==> src/rtl/neopixel_pkg.sv <==
//------------------------------------------------------------------------------
// neopixel_pkg : WS2812 timing constants, receiver state and GRB colour types
// Rev 1.0
//------------------------------------------------------------------------------
`default_nettype none
`timescale 1ns/1ps

package neopixel_pkg;

  localparam int unsigned T0H             = 18;
  localparam int unsigned T1H             = 35;
  localparam int unsigned T_BIT           = 62;
  localparam int unsigned T_LATCH_DEFAULT = 2500;
  localparam int unsigned BITS_PER_PIXEL  = 24;
  localparam int unsigned PULSE_CNT_W     = 12;

  typedef enum logic [1:0] {
    RX_SYNC = 2'd0,
    RX_LOW  = 2'd1,
    RX_HIGH = 2'd2
  } rx_state_e;

  typedef struct packed {
    logic [7:0] green;
    logic [7:0] red;
    logic [7:0] blue;
  } grb_t;

endpackage

`default_nettype wire

==> src/rtl/counter.sv <==
//------------------------------------------------------------------------------
// counter : up-counter with synchronous clear and count enable
// Rev 1.0
//------------------------------------------------------------------------------
`default_nettype none
`timescale 1ns/1ps

module counter #(
  parameter int unsigned WIDTH = 12
) (
  input  logic             clk,
  input  logic             rst_n,
  input  logic             i_clear,
  input  logic             i_en,
  output logic [WIDTH-1:0] o_count
);

  logic [WIDTH-1:0] r_count;

  always_ff @(posedge clk or negedge rst_n) begin
    if (!rst_n) begin
      r_count <= '0;
    end else if (i_clear) begin
      r_count <= '0;
    end else if (i_en) begin
      r_count <= r_count + 1'b1;
    end
  end

  assign o_count = r_count;

endmodule

`default_nettype wire

==> src/rtl/neo_pixel_receiver.sv <==
//------------------------------------------------------------------------------
// neo_pixel_receiver : WS2812 single-pixel decoder with downstream forwarding
// Rev 1.0
//------------------------------------------------------------------------------
`default_nettype none
`timescale 1ns/1ps

module neo_pixel_receiver
  import neopixel_pkg::*;
#(
  parameter int unsigned T_MIN_HIGH = 5,
  parameter int unsigned T_THRESH   = 26,
  parameter int unsigned T_MAX_HIGH = 50,
  parameter int unsigned T_LATCH    = 2500
) (
  input  logic       clock,
  input  logic       reset,
  input  logic       neo_in,
  output logic       neo_out,
  output logic [7:0] green,
  output logic [7:0] red,
  output logic [7:0] blue,
  output logic       color_valid,
  output logic       frame_error,
  output logic       busy
);

  localparam logic [12:0] c_min    = 13'(T_MIN_HIGH);
  localparam logic [12:0] c_thresh = 13'(T_THRESH);
  localparam logic [12:0] c_max    = 13'(T_MAX_HIGH);
  localparam logic [12:0] c_latch  = 13'(T_LATCH);
  localparam logic [4:0]  c_bits   = 5'(BITS_PER_PIXEL);

  logic                       r_sync1;
  logic                       r_line;
  logic                       r_neo_out;
  logic                       r_pass_en;
  logic                       r_color_valid;
  logic                       r_frame_error;
  logic [4:0]                 r_bit_cnt;
  logic [BITS_PER_PIXEL-1:0]  r_shift;
  grb_t                       r_color;
  rx_state_e                  r_state;
  rx_state_e                  w_state_nxt;

  logic [PULSE_CNT_W-1:0]     w_cnt;
  logic                       w_cnt_en;
  logic [12:0]                w_len;
  logic                       w_edge_next;
  logic                       w_rise_next;
  logic                       w_fall_next;
  logic                       w_latch;
  logic                       w_commit;
  logic                       w_bad_frame;
  logic                       w_clr_frame;
  logic                       w_bit_done;
  logic                       w_bit_val;

  always_ff @(posedge clock or negedge reset) begin
    if (!reset) begin
      r_sync1   <= 1'b0;
      r_line    <= 1'b0;
      r_neo_out <= 1'b0;
    end else begin
      r_sync1   <= neo_in;
      r_line    <= r_sync1;
      r_neo_out <= r_pass_en & r_line;
    end
  end

  // Edges are seen one cycle early (sync1 vs line), so the counter restarts
  // on the first cycle of each level and w_len includes the current cycle.
  assign w_edge_next = r_sync1 ^ r_line;
  assign w_rise_next = r_sync1 & ~r_line;
  assign w_fall_next = ~r_sync1 & r_line;
  assign w_cnt_en    = ~&w_cnt;
  assign w_len       = {1'b0, w_cnt} + 13'd1;
  assign w_latch     = ~r_line & (w_len == c_latch);

  counter #(
    .WIDTH (PULSE_CNT_W)
  ) u_pulse_cnt (
    .clk     (clock),
    .rst_n   (reset),
    .i_clear (w_edge_next),
    .i_en    (w_cnt_en),
    .o_count (w_cnt)
  );

  always_ff @(posedge clock or negedge reset) begin
    if (!reset) begin
      r_state <= RX_SYNC;
    end else begin
      r_state <= w_state_nxt;
    end
  end

  always_comb begin
    w_state_nxt = r_state;
    case (r_state)
      RX_SYNC: begin
        if (w_latch) begin
          w_state_nxt = w_rise_next ? RX_HIGH : RX_LOW;
        end
      end
      RX_LOW: begin
        if (w_rise_next) begin
          w_state_nxt = RX_HIGH;
        end
      end
      RX_HIGH: begin
        if (w_len == c_max) begin
          w_state_nxt = RX_SYNC;
        end else if (w_fall_next) begin
          w_state_nxt = RX_LOW;
        end
      end
      default: w_state_nxt = RX_SYNC;
    endcase
  end

  always_comb begin
    w_commit    = 1'b0;
    w_bad_frame = 1'b0;
    w_clr_frame = 1'b0;
    w_bit_done  = 1'b0;
    w_bit_val   = 1'b0;
    case (r_state)
      RX_SYNC: begin
        w_clr_frame = w_latch;
      end
      RX_LOW: begin
        if (w_latch) begin
          w_clr_frame = 1'b1;
          w_commit    = (r_bit_cnt == c_bits);
          w_bad_frame = (r_bit_cnt != c_bits) && (r_bit_cnt != 5'd0);
        end
      end
      RX_HIGH: begin
        if (w_len == c_max) begin
          w_bad_frame = 1'b1;
          w_clr_frame = 1'b1;
        end else if (w_fall_next && (w_len >= c_min)) begin
          w_bit_done = 1'b1;
          w_bit_val  = (w_len >= c_thresh);
        end
      end
      default: ;
    endcase
  end

  always_ff @(posedge clock or negedge reset) begin
    if (!reset) begin
      r_bit_cnt     <= 5'd0;
      r_shift       <= '0;
      r_pass_en     <= 1'b0;
      r_color       <= '0;
      r_color_valid <= 1'b0;
      r_frame_error <= 1'b0;
    end else begin
      r_color_valid <= w_commit;
      r_frame_error <= w_bad_frame;
      if (w_commit) begin
        r_color <= grb_t'(r_shift);
      end
      if (w_clr_frame) begin
        r_bit_cnt <= 5'd0;
        r_pass_en <= 1'b0;
      end else if (w_bit_done && (r_bit_cnt < c_bits)) begin
        r_shift   <= {r_shift[BITS_PER_PIXEL-2:0], w_bit_val};
        r_bit_cnt <= r_bit_cnt + 5'd1;
        // Forwarding opens as the last own bit ends, ahead of the next rise.
        if (r_bit_cnt == c_bits - 5'd1) begin
          r_pass_en <= 1'b1;
        end
      end
    end
  end

  assign neo_out     = r_neo_out;
  assign green       = r_color.green;
  assign red         = r_color.red;
  assign blue        = r_color.blue;
  assign color_valid = r_color_valid;
  assign frame_error = r_frame_error;
  assign busy        = (r_state == RX_HIGH) || (r_bit_cnt != 5'd0);

endmodule

`default_nettype wire
==> config.mk <==
export PLATFORM = ihp-sg13g2
export DESIGN_NAME = neo_pixel_receiver
export DESIGN_NICKNAME = d
export VERILOG_FILES = /design/src/rtl/neopixel_pkg.sv /design/src/rtl/counter.sv /design/src/rtl/neo_pixel_receiver.sv
export SDC_FILE = /design/constraint.sdc
export NUM_CORES = 1
export LEC_CHECK = 0
export BUFFER_PORTS_ARGS = -buffer_cell sg13g2_buf_4
export CORE_ASPECT_RATIO = 1.75
export CORE_MARGIN = 24
export CORE_UTILIZATION = 46
export CTS_BUF_LIST = sg13g2_buf_8
export CTS_CLUSTER_SIZE = 6
export DETAILED_ROUTE_END_ITERATION = 8
export PLACE_DENSITY_LB_ADDON = 0.08
export SLEW_MARGIN = 5
export SYNTH_ARGS = -nofsm -noshare
export SYNTH_HDL_FRONTEND = slang
export SYNTH_SLANG_ARGS = --single-unit
export TNS_END_PERCENT = 5
==> constraint.sdc <==
create_clock -name clock -period 2.4 [get_ports clock]
set_clock_uncertainty 0.15 [all_clocks]
set_input_delay 0.12 -clock clock [delete_from_list [all_inputs] [get_ports clock]]
set_output_delay 0.12 -clock clock [all_outputs]
set_load 0.01 [all_outputs]
==> metrics list, run 1 <==
* Width of the die: ~130 µm
* Total Negative Setup Slacks: 0 ns
- WP data arrival: 1.73 ns
- Post-DR wirelength/cell: approximately 27 µm
- Tot GR Track Use: 4.97%
- Most common flop cell mapped by yosys: dfrbpq_1
- The tightest min-delay check is of the reg -> reg type.
- In the final design database the tool counted 313 nets.
- In this run the worst path has a maximum fanout of 8.
- Tapcell Cnt: 0
- Yosys cell types: 29
- Pins over their fanout limit: 1
- Top cells by area in the synthesized netlist: dfrbpq_1, mux2_1, a21oi_1
* CP endpoint kind: register
- The synthesized design contains 73 register bits.
* RSZ-0062 raised after global routing: false
* Total number of vias: ~2000
- Setup violations remaining at the end of the flow were counted as 0.
- Summed over all cells, the static leakage comes to just under 400 nW.
* ANT cells: 0
- Fraction of the core area covered by cells at the end of the flow: between 50 and 60%
- Count of nets left with antenna violations after detail routing: 0
- Once detailed placement completed, the half-perimeter wirelength came to between 6000 and 7000 µm.
- When the netlist entered floorplanning its net count stood at 250.
* Peak ir drop on the vdd network: around 3.6 mV
- The final reports fail on fanout limit.
- The top cell type by area accounts for a little over 60% of the synthesized area.
- Core Region: around 0.012 mm²
* Total standard cell area after synthesis: 0.00576 mm²
- Number of setup buffers added after CTS: 0
- Number of antenna violations at the first check in global routing: 0
* Vias per std cell: between 6 and 7
- Achievable Freq: 564 MHz
- Pin placement for this block handled 31 I/O pins.
- Share of layout cells above drive strength 1: ~16%
- The clock period could shrink to 1.77 ns.
* Global route total overflow: 0
- The floorplan step set the die height to just under 200 µm.
- Most common cell in the synthesized netlist: dfrbpq_1
- Counting the fill cells in the layout gives ~620.
- CTS tree: done
- The root buffer cell chosen for the clock tree is buf_8.
- Number of buffers created by CTS: 17
- First-pass GRT wire length: 14100 µm
- Number of hold-repair buffers added at the cts stage: 2
- Critical setup path kind: reg -> reg
- CTS saw 73 sinks.
* Total count of hold-check failures in the final report: 0
- Final routed DRC violation total: 0
* Latest clock arrival within the worst-skew pair: roughly 0.23 ns
* Required arrival time at the worst endpoint: 2.36 ns
* Leading post-synthesis cells by instance count: dfrbpq_1, mux2_1, a21oi_1
- Die area: approximately 0.026 mm²
* DRT iter0 DRCs: between 100 and 150
* Quantity of I/O buffers inserted on ports: 30
* Clock slew seen by the registers of the worst setup and hold paths: approximately 0.030 ns
* Cell type contributing the most total cell area after synthesis: dfrbpq_1
- Post-cts sizing count: 0
- The tool flagged a number of max-cap violations equal to 0.
- Entering global routing, the biggest net connects 17 pins.
- Before antenna repair, the detailed router went through 4 iterations.
- From synthesis to final layout, the design area changed by 16.2%.
- Detailed-route wire length: 8630 µm
- At the end of routability-driven placement, the weighted congestion stood at 0.496.
- Slew headroom: 88.1%
- Cell Rows: 38
* H-tree Lvls: 4
* Initial Util: 47.5%
* Startpoint type of the worst setup path: register
- Worst hold slack across all endpoints: 0.118 ns
* Portion of the clock cycle consumed by the worst path in the final layout: between 70% and 80%
- After technology mapping, the gate count stands at ~250.
- Final slew viol count: 0
- Sequential elements use between 60% and 70% of the synthesized area.
- Syn Area/Cell: about 23 µm²
- Dividing total power by cell area gives a power density of about 380 mW/mm².
- Run status: finished with violations
* YS warnings: 1
- Buffers from clock root to sink, at most: 2
- Slew @ Worst Pin: just under 0.3 ns
* Vias in the first global route: around 2100
[cell usage in the layout, fill, tap and decap left out, types with 8 or more instances in the layout]
master,count
buf_4,30
o21ai_1,11
mux2_1,49
a21oi_1,17
inv_1,12
nand2_1,9
nor2_1,8
dfrbpq_1,73
buf_8,17
buf_1,21
[through the flow]
step | power [mW] | instances | cell area [µm²] | worst slack, ns
final | 2.56 | 315 | 6700 | 0.626
after global routing | 2.64 | 315 | 6700 | 0.519
after CTS | 2.58 | 315 | 6700 | 0.606
after detailed placement | 1.73 | 289 | 6230 | 0.623
after global placement | 1.73 | 289 | 6230 | 0.651
after floorplan | 1.71 | 247 | 5760 | 0.953
[state kept, by name, summed over array words and instances, names as in the netlist]
signal / cells
r_sync1: 1
r_bit_cnt: 5
r_shift: 24
r_line: 1
r_pass_en: 1
blue: 8
neo_out: 1
green: 8
r_state: 2
color_valid: 1
red: 8
u_pulse_cnt.o_count: 12
frame_error: 1
[routing by layer]
layer	global-route usage [%]	up-vias	wire, µm
Metal4	0	0	168
Metal1	-	1085	-
Metal3	7.33	29	3410
Metal5	0	-	0
Metal2	13.2	913	5050
[cells by family after synthesis]
kind of cell	Yosys count	synth area share, %
mux	49	15.4
buf+inv	15	2.77
simple gates	67	11.6
compound gates	33	5.60
flops	73	62.1
xor+xnor	10	2.52
[final cells by class]
class                   instances  area, µm²  area share (%)
inverters                       5       27.2           0.406
multi-input cells             159       2030            30.3
clock inverters                 7       38.1           0.569
clock buffers                  17        401            5.99
repair buffers                 54        630            9.40
flip-flops and latches         73       3580            53.4
[power by group]
part	total, mW	switching, mW	internal, mW
Combinational	0.0524	0.0321	0.0203
Clock	0.842	0.319	0.523
Sequential	1.67	0.0104	1.66
[worst max-delay path, cell delays in order, from the launching register on]
cell	delay [ns]
dfrbpq_1	0.24
or4_1	0.27
or4_1	0.23
a21oi_2	0.09
nand4_1	0.13
buf_1	0.16
buf_1	0.21
mux2_1	0.18
[path summary, 6_finish.rpt]
kind | start | end | slack (ns) | depth (start not counted)
max | u_pulse_cnt.o_count[2] | green[0] | 0.63 | 7
min | r_pass_en | neo_out | 0.12 | 2
max reg2reg | u_pulse_cnt.o_count[2] | green[0] | 0.63 | 7
min reg2reg | r_pass_en | neo_out | 0.12 | 2
max in group asynchronous | reset | green[7] | 1.06 | 5
min in group asynchronous | reset | r_bit_cnt[4] | 0.32 | 2
Note: power is estimated with default switching activity, not from simulation.
==> run 2: changes to the inputs <==
==> constraint.sdc (replaced) <==
create_clock -name clock -period 1.8 [get_ports clock]
set_clock_uncertainty 0.15 [all_clocks]
set_input_delay 0.09 -clock clock [delete_from_list [all_inputs] [get_ports clock]]
set_output_delay 0.09 -clock clock [all_outputs]
set_load 0.01 [all_outputs]
==> metrics list, run 2 (synthesis gave the netlist of run 1 again) <==
- Run status: finished with violations
- Violated checks: fanout limit
* Number of buffers created by CTS: 17
- In this run the worst setup path begins at u_pulse_cnt.o_count[2].
- TritonRoute pass-1 iters: 4
* Total Negative Setup Slacks: 0 ns
- Relative to the synthesized area, the layout overhead comes to 17.9%.
- Entering global routing, the biggest net connects 17 pins.
* First-pass GRT wire length: 13900 µm
- Summed over all layers, the routed wires come to between 8000 and 9000 µm.
- The final critical path takes up about nine tenths of the cycle.
* Worst slack at placement: about 0.16 ns
* Vias per std cell: around 6.1
- Power comes to between 3 and 4 mW.
- TritonCTS built the clock tree.
- In the routed design, unresolved DRC markers number 0.
* Peak ir drop on the vdd network: between 3 and 4 mV
- The number of placed instances, taps included, is 297.
- Clock latency on the worst-skew pair, taken at its later pin, is roughly 0.22 ns.
* Total number of vias: 1983
- The net count of the finished layout is roughly 320.
- The cell sitting at the root of the clock tree is a buf_8.
- After routing the design area is ~0.0068 mm².
- In this run the critical register-to-register path is launched from u_pulse_cnt.o_count[2].
- After layout, the worst setup slack is about 0.19 ns.
- Static Leakage: between 300 and 400 nW
- Top reg by flops: r_shift
- Count of maximum capacitance violations: 0
- Required arrival time at the worst endpoint: 1.75 ns
- The floorplan step set the die width to around 130 µm.
- Data on the critical path arrives at its endpoint at roughly 1.6 ns.
* Number of antenna violations at the first check in global routing: 0
* Critical setup path kind: reg -> reg
- The number of max-fanout violations in the final report was 1.
- Footprint of the multi-input gates: 0.00203 mm²
- Total count of hold-check failures in the final report: 0
- The count of nets left with antenna violations once routing finished came out at 0.
- Count of non-filler cells in the finished layout: approximately 320
* Most common cell after layout, fill and taps aside: dfrbpq_1
- Setup violations remaining at the end of the flow were counted as 0.
* Total I/O pin count: 31
* Power density over the cells: between 500 and 600 mW/mm²
- Global routing finished with a remaining overflow of 0.
- Cell Rows: 38
- Most frequent cells in the layout: dfrbpq_1, mux2_1, buf_4
- For this design, the sink count on the clock tree is between 70 and 80.
- Tot GR Track Use: 4.97%
- Die area: 0.0260 mm²
* Final slew viol count: 0
- The clock passes through at most 2 buffers.
- Slew @ Worst Pin: 0.333 ns
- Once the floorplan was initialized, standard cells occupied between 40% and 50% of the core.
* DRT iter0 DRCs: around 140
- Startpoint type of the worst setup path: register
- Path class of the lowest-slack min-delay path: reg -> reg
- Clock slew seen by the registers of the worst setup and hold paths: around 0.030 ns
- The congestion estimate from routability-driven global placement came to around 0.5.
- In this run the worst path has a maximum fanout of 8.
- Instance area at placement: between 0.006 and 0.007 mm²
- Worst hold slack across all endpoints: approximately 0.11 ns
- Tapcell Cnt: 0
- Headroom to the max-slew limit came out at between 80 and 90%.
* Post-cts sizing count: 0
- Achievable Freq: ~620 MHz
- The sequential cells in the finished layout cover a total of between 0.003 and 0.004 mm².
- The routed design could run at a clock period as short as about 1.6 ns.
- The via count of the first global-routing pass came to approximately 2100.
* CP endpoint kind: register
* Core Region: 0.0121 mm²
- The register with the most flip-flops in the layout has 24 of them.
* Die Height: just under 200 µm
- Fraction of the core area covered by cells at the end of the flow: between 50% and 60%
- The HPWL after detailed placement is ~6700 µm.
- The post-route netlist has about 17% of its cells at a drive strength greater than 1.
- Launch point of the worst hold path: r_pass_en
- The clock tree synthesis step divided the H-tree into 4 levels.
- ANT cells: 0
- The count of buffers added on input and output ports is 30.
- Post-DR wirelength/cell: around 27 µm
- Setup repair after global routing left no endpoint under its margin.
- Counting the fill cells in the layout gives between 600 and 700.
==> run 2: changes by cell type in the layout (fill, tap and decap cells not counted), sizes merged <==
| cell | delta |
|---|---|
| buf | +8 |
==> run 2: area by class of cell <==
cell class | count | share of cell area (%)
Sequential cell | 73 | 52.7
Inverter | 5 | 0.401
Clock inverter | 7 | 0.561
Timing Repair Buffer | 62 | 10.6
Multi-Input combinational cell | 159 | 29.8
Clock buffer | 17 | 5.90
==> run 2: final timing paths <==
kind / end / slack, ns / cells after the start
max in group asynchronous: r_shift[15] / 0.69 / 4
min in group asynchronous: r_bit_cnt[1] / 0.29 / 2
max: red[3] / 0.19 / 6
min: neo_out / 0.11 / 2
max reg2reg: red[3] / 0.19 / 6
min reg2reg: neo_out / 0.11 / 2
==> run 2: layer usage <==
layer / vias to the layer above / part of all wire, % / global-route usage, % / wire length, µm
Metal5: - / 0 / 0 / 0
Metal4: 0 / 1.1 / 0.0873 / 95
Metal3: 26 / 38 / 7.00 / 3310
Metal2: 859 / 61 / 13.5 / 5280
Metal1: 1098 / - / - / -
==> run 2: power by group <==
part	internal [mW]	switching [mW]
Combinational	0.0281	0.0419
Sequential	2.21	0.0144
Clock	0.697	0.414
Total	2.93	0.470
==> run 2: worst max-delay path: stages (launching register included) <==
cell      delay (ns)
dfrbpq_1        0.22
or4_1           0.25
or4_1           0.23
a21oi_2         0.09
nand4_1         0.24
buf_4           0.17
mux2_1          0.14
==> run 2: what timing repair did <==
item,in CTS,in global routing
hold buffers,2,0
setup buffers,0,0
endpoints found under the hold margin,4,0
==> run 3: changes to the inputs <==
--- a/config.mk
+++ b/config.mk
@@ -8,10 +8,11 @@
 export BUFFER_PORTS_ARGS = -buffer_cell sg13g2_buf_4
 export CORE_ASPECT_RATIO = 1.75
 export CORE_MARGIN = 24
-export CORE_UTILIZATION = 46
+export CORE_UTILIZATION = 40
 export CTS_BUF_LIST = sg13g2_buf_8
 export CTS_CLUSTER_SIZE = 6
 export DETAILED_ROUTE_END_ITERATION = 8
+export MAX_ROUTING_LAYER = Metal4
 export PLACE_DENSITY_LB_ADDON = 0.08
 export SLEW_MARGIN = 5
 export SYNTH_ARGS = -nofsm -noshare
==> metrics list, run 3 (synthesis gave the netlist of run 1 again) <==
- Buffers from clock root to sink, at most: 2
- Clock slew seen by the registers of the worst setup and hold paths: 0.03 ns
- Walking the worst path, the cells encountered are or4_1, or4_1, a21oi_2, nand4_1, buf_4, buf_2, mux2_1.
* Total area of sequential cells: about 0.0036 mm²
- Top reg by flops: r_shift
- Peak ir drop on the vdd network: around 4.3 mV
- The final layout contains routed wiring with a total length of 8830 µm.
- The setup check on the worst reg-to-reg path leaves a slack of about 0.12 ns.
- Count of maximum capacitance violations: 0
* DRT iter0 DRCs: between 100 and 150
- Syn-to-layout area delta: 18.0%
* Critical setup path kind: reg -> reg
* Routed length on Metal3: between 3000 and 4000 µm
- ANT cells: 0
- Latest clock arrival within the worst-skew pair: about 0.23 ns
- On the final layout, the worst hold slack is between 0.1 and 0.15 ns.
* Terminating pin of the worst hold path: neo_out
* Total count of hold-check failures in the final report: 0
- The critical path contains buffers and inverters numbering 2 combined.
* Final slew viol count: 0
* Initial Util: 41.0%
- CTS built an H-tree with a depth of 4.
* Final routed DRC violation total: 0
* CP endpoint kind: register
- In this run the worst path has a maximum fanout of 8.
* Power Internal: just under 3 mW
- Footprint of the multi-input gates: 0.00203 mm²
* Path class of the lowest-slack min-delay path: reg -> reg
* Portion of total power attributed to combinational logic: about 2.1%
- TritonCTS built the clock tree.
* Power density over the cells: 502 mW/mm²
- Setup violations remaining at the end of the flow were counted as 0.
* Startpoint type of the worst setup path: register
- CTS saw 73 sinks.
- Static Leakage: between 400 and 500 nW
- Dividing the detail-routed wire length by the instance count gives 27.1 µm.
- The most numerous cell type found on the critical path is or4_1.
- Leaving out fill and tap cells, the most frequent cell in the layout is dfrbpq_1.
- Share of layout cells above drive strength 1: roughly 17%
* Fraction of the core area covered by cells at the end of the flow: about 48%
- Largest stage delay on the critical path: between 0.2 and 0.3 ns
* Portion of the clock cycle consumed by the worst path in the final layout: roughly 93%
- Width of the die: about 140 µm
- Global route total overflow: 0
- The final reports fail on fanout limit.
* Count of nets left with antenna violations after detail routing: 0
- Total I/O pin count: 31
- Required arrival time at the worst endpoint: roughly 1.8 ns
* Tot GR Track Use: under 10%
- Quantity of I/O buffers inserted on ports: 30
- WL Metal2: just over 5000 µm
- Routed length on Metal4: 239 µm
- Dividing the detail-routed via count by the number of cells gives 6.18.
* End of the worst register-to-register path: blue[1]
- Final GP Congestion: about 0.61
- The first global-routing pass estimated ~14000 µm of wire.
* Tapcell Cnt: 0
- Number of setup buffers added after CTS: 0
- Vias in the first global route: 2134
- Achievable Freq: between 500 and 600 MHz
- Setup repair after global routing left no endpoint under its margin.
- TritonRoute pass-1 iters: 4
- The routed layout has between 2000 and 2500 vias.
* Max reg flops: 24
- Headroom to the max-slew limit came out at 86.6%.
- Entering global routing, the biggest net connects 17 pins.
- Sequential power share: between 60% and 70%
- After floorplanning, the core was divided into 41 placement rows.
- Die Height: 207 µm
- Buffers inserted during clock tree synthesis total 17.
* Net Sw Power: 0.477 mW
- The number of max-fanout violations in the final report is 1.
- Net switching is 14.0% of the power.
- The top cell types in the final layout, fill and taps aside, are dfrbpq_1, mux2_1, buf_4.
- The startpoint identified for the worst register-to-register timing path is u_pulse_cnt.o_count[2].
- Critical-path cell with the highest stage delay: or4_1
- Total Nets Final: 324
* Launch point of the worst hold path: r_pass_en
* Number of antenna violations at the first check in global routing: 0
* Slew @ Worst Pin: 0.335 ns
- Run status: finished with violations
- The HPWL after detailed placement is ~6700 µm.
* Die area: 0.0287 mm²
- WP data arrival: ~1.6 ns
- Total Negative Setup Slacks: 0 ns
- Reg2Reg Depth: 7
- Core Region: between 0.01 and 0.015 mm²
- Counting instances, the worst hold path has a depth of 2.
- Worst path top cell family by delay: simple AND/OR/NAND/NOR gates
* Part of the power in the clock network: 32.8%
- Fill cell count: a little over 800
* Shortest period the worst path allows: approximately 1.7 ns
- Root buffer cell: buf_8
-- run 3: cell count changes in the layout (fill, tap and decap cells not counted) --
cell	previous run	this run
buf_2	3	4
buf_8	18	17
buf_1	24	27
-- run 3: layer usage --
layer | global-route usage, % | vias up | part of all wire [%]
Metal1 | - | 1108 | -
Metal2 | 12.5 | 856 | 58
Metal3 | 6.41 | 51 | 39
Metal4 | 0.114 | 0 | 2.7
Metal5 | - | - | 0
-- run 3: worst min-delay path, stage by stage, from the launching register on --
cell and delay (ns):
dfrbpq_1 0.16, inv_1 0.04, nor2_1 0.03
-- run 3: what timing repair did --
item | CTS | global route
setup endpoints to repair | 0 | 1
hold endpoints to repair | 3 | 0
resized for setup | 0 | 1
hold buffers | 2 | 0
-- run 3: per-stage QoR --
stage	cells	instance area [µm²]	power [mW]	setup WS, ns
final	326	6800	3.41	0.124
after global routing	326	6800	3.51	0.0129
after CTS	326	6790	3.44	0.0860
after detailed placement	300	6320	2.31	0.103
after global placement	300	6320	2.31	0.150
after floorplan	247	5760	2.28	0.353
-- run 3: how the worst max path moves through the flow --
stage / start / to / slack, ns / depth (start not counted)
after global routing: u_pulse_cnt.o_count[2] / blue[1] / 0.01 / 7
after floorplan: u_pulse_cnt.o_count[2] / blue[4] / 0.35 / 7
after detailed placement: u_pulse_cnt.o_count[2] / blue[3] / 0.10 / 7
after global placement: u_pulse_cnt.o_count[2] / blue[5] / 0.15 / 7
final: u_pulse_cnt.o_count[2] / blue[1] / 0.12 / 7
after CTS: u_pulse_cnt.o_count[2] / blue[1] / 0.09 / 7
-- run 3: final cells by class --
type | count | area share (%)
Clock buffer | 17 | 5.90
Clock inverter | 7 | 0.560
Inverter | 5 | 0.400
Multi-Input combinational cell | 159 | 29.8
Sequential cell | 73 | 52.6
Timing Repair Buffer | 65 | 10.7
-- run 3: power by group through the flow --
stage	sequential [mW]	clock [mW]	combinational [mW]
floorplan	2.24	0	0.0377
global placement	2.24	0	0.0690
detailed placement	2.24	0	0.0697
CTS	2.22	1.15	0.0728
global route	2.22	1.21	0.0806
finish	2.22	1.12	0.0710
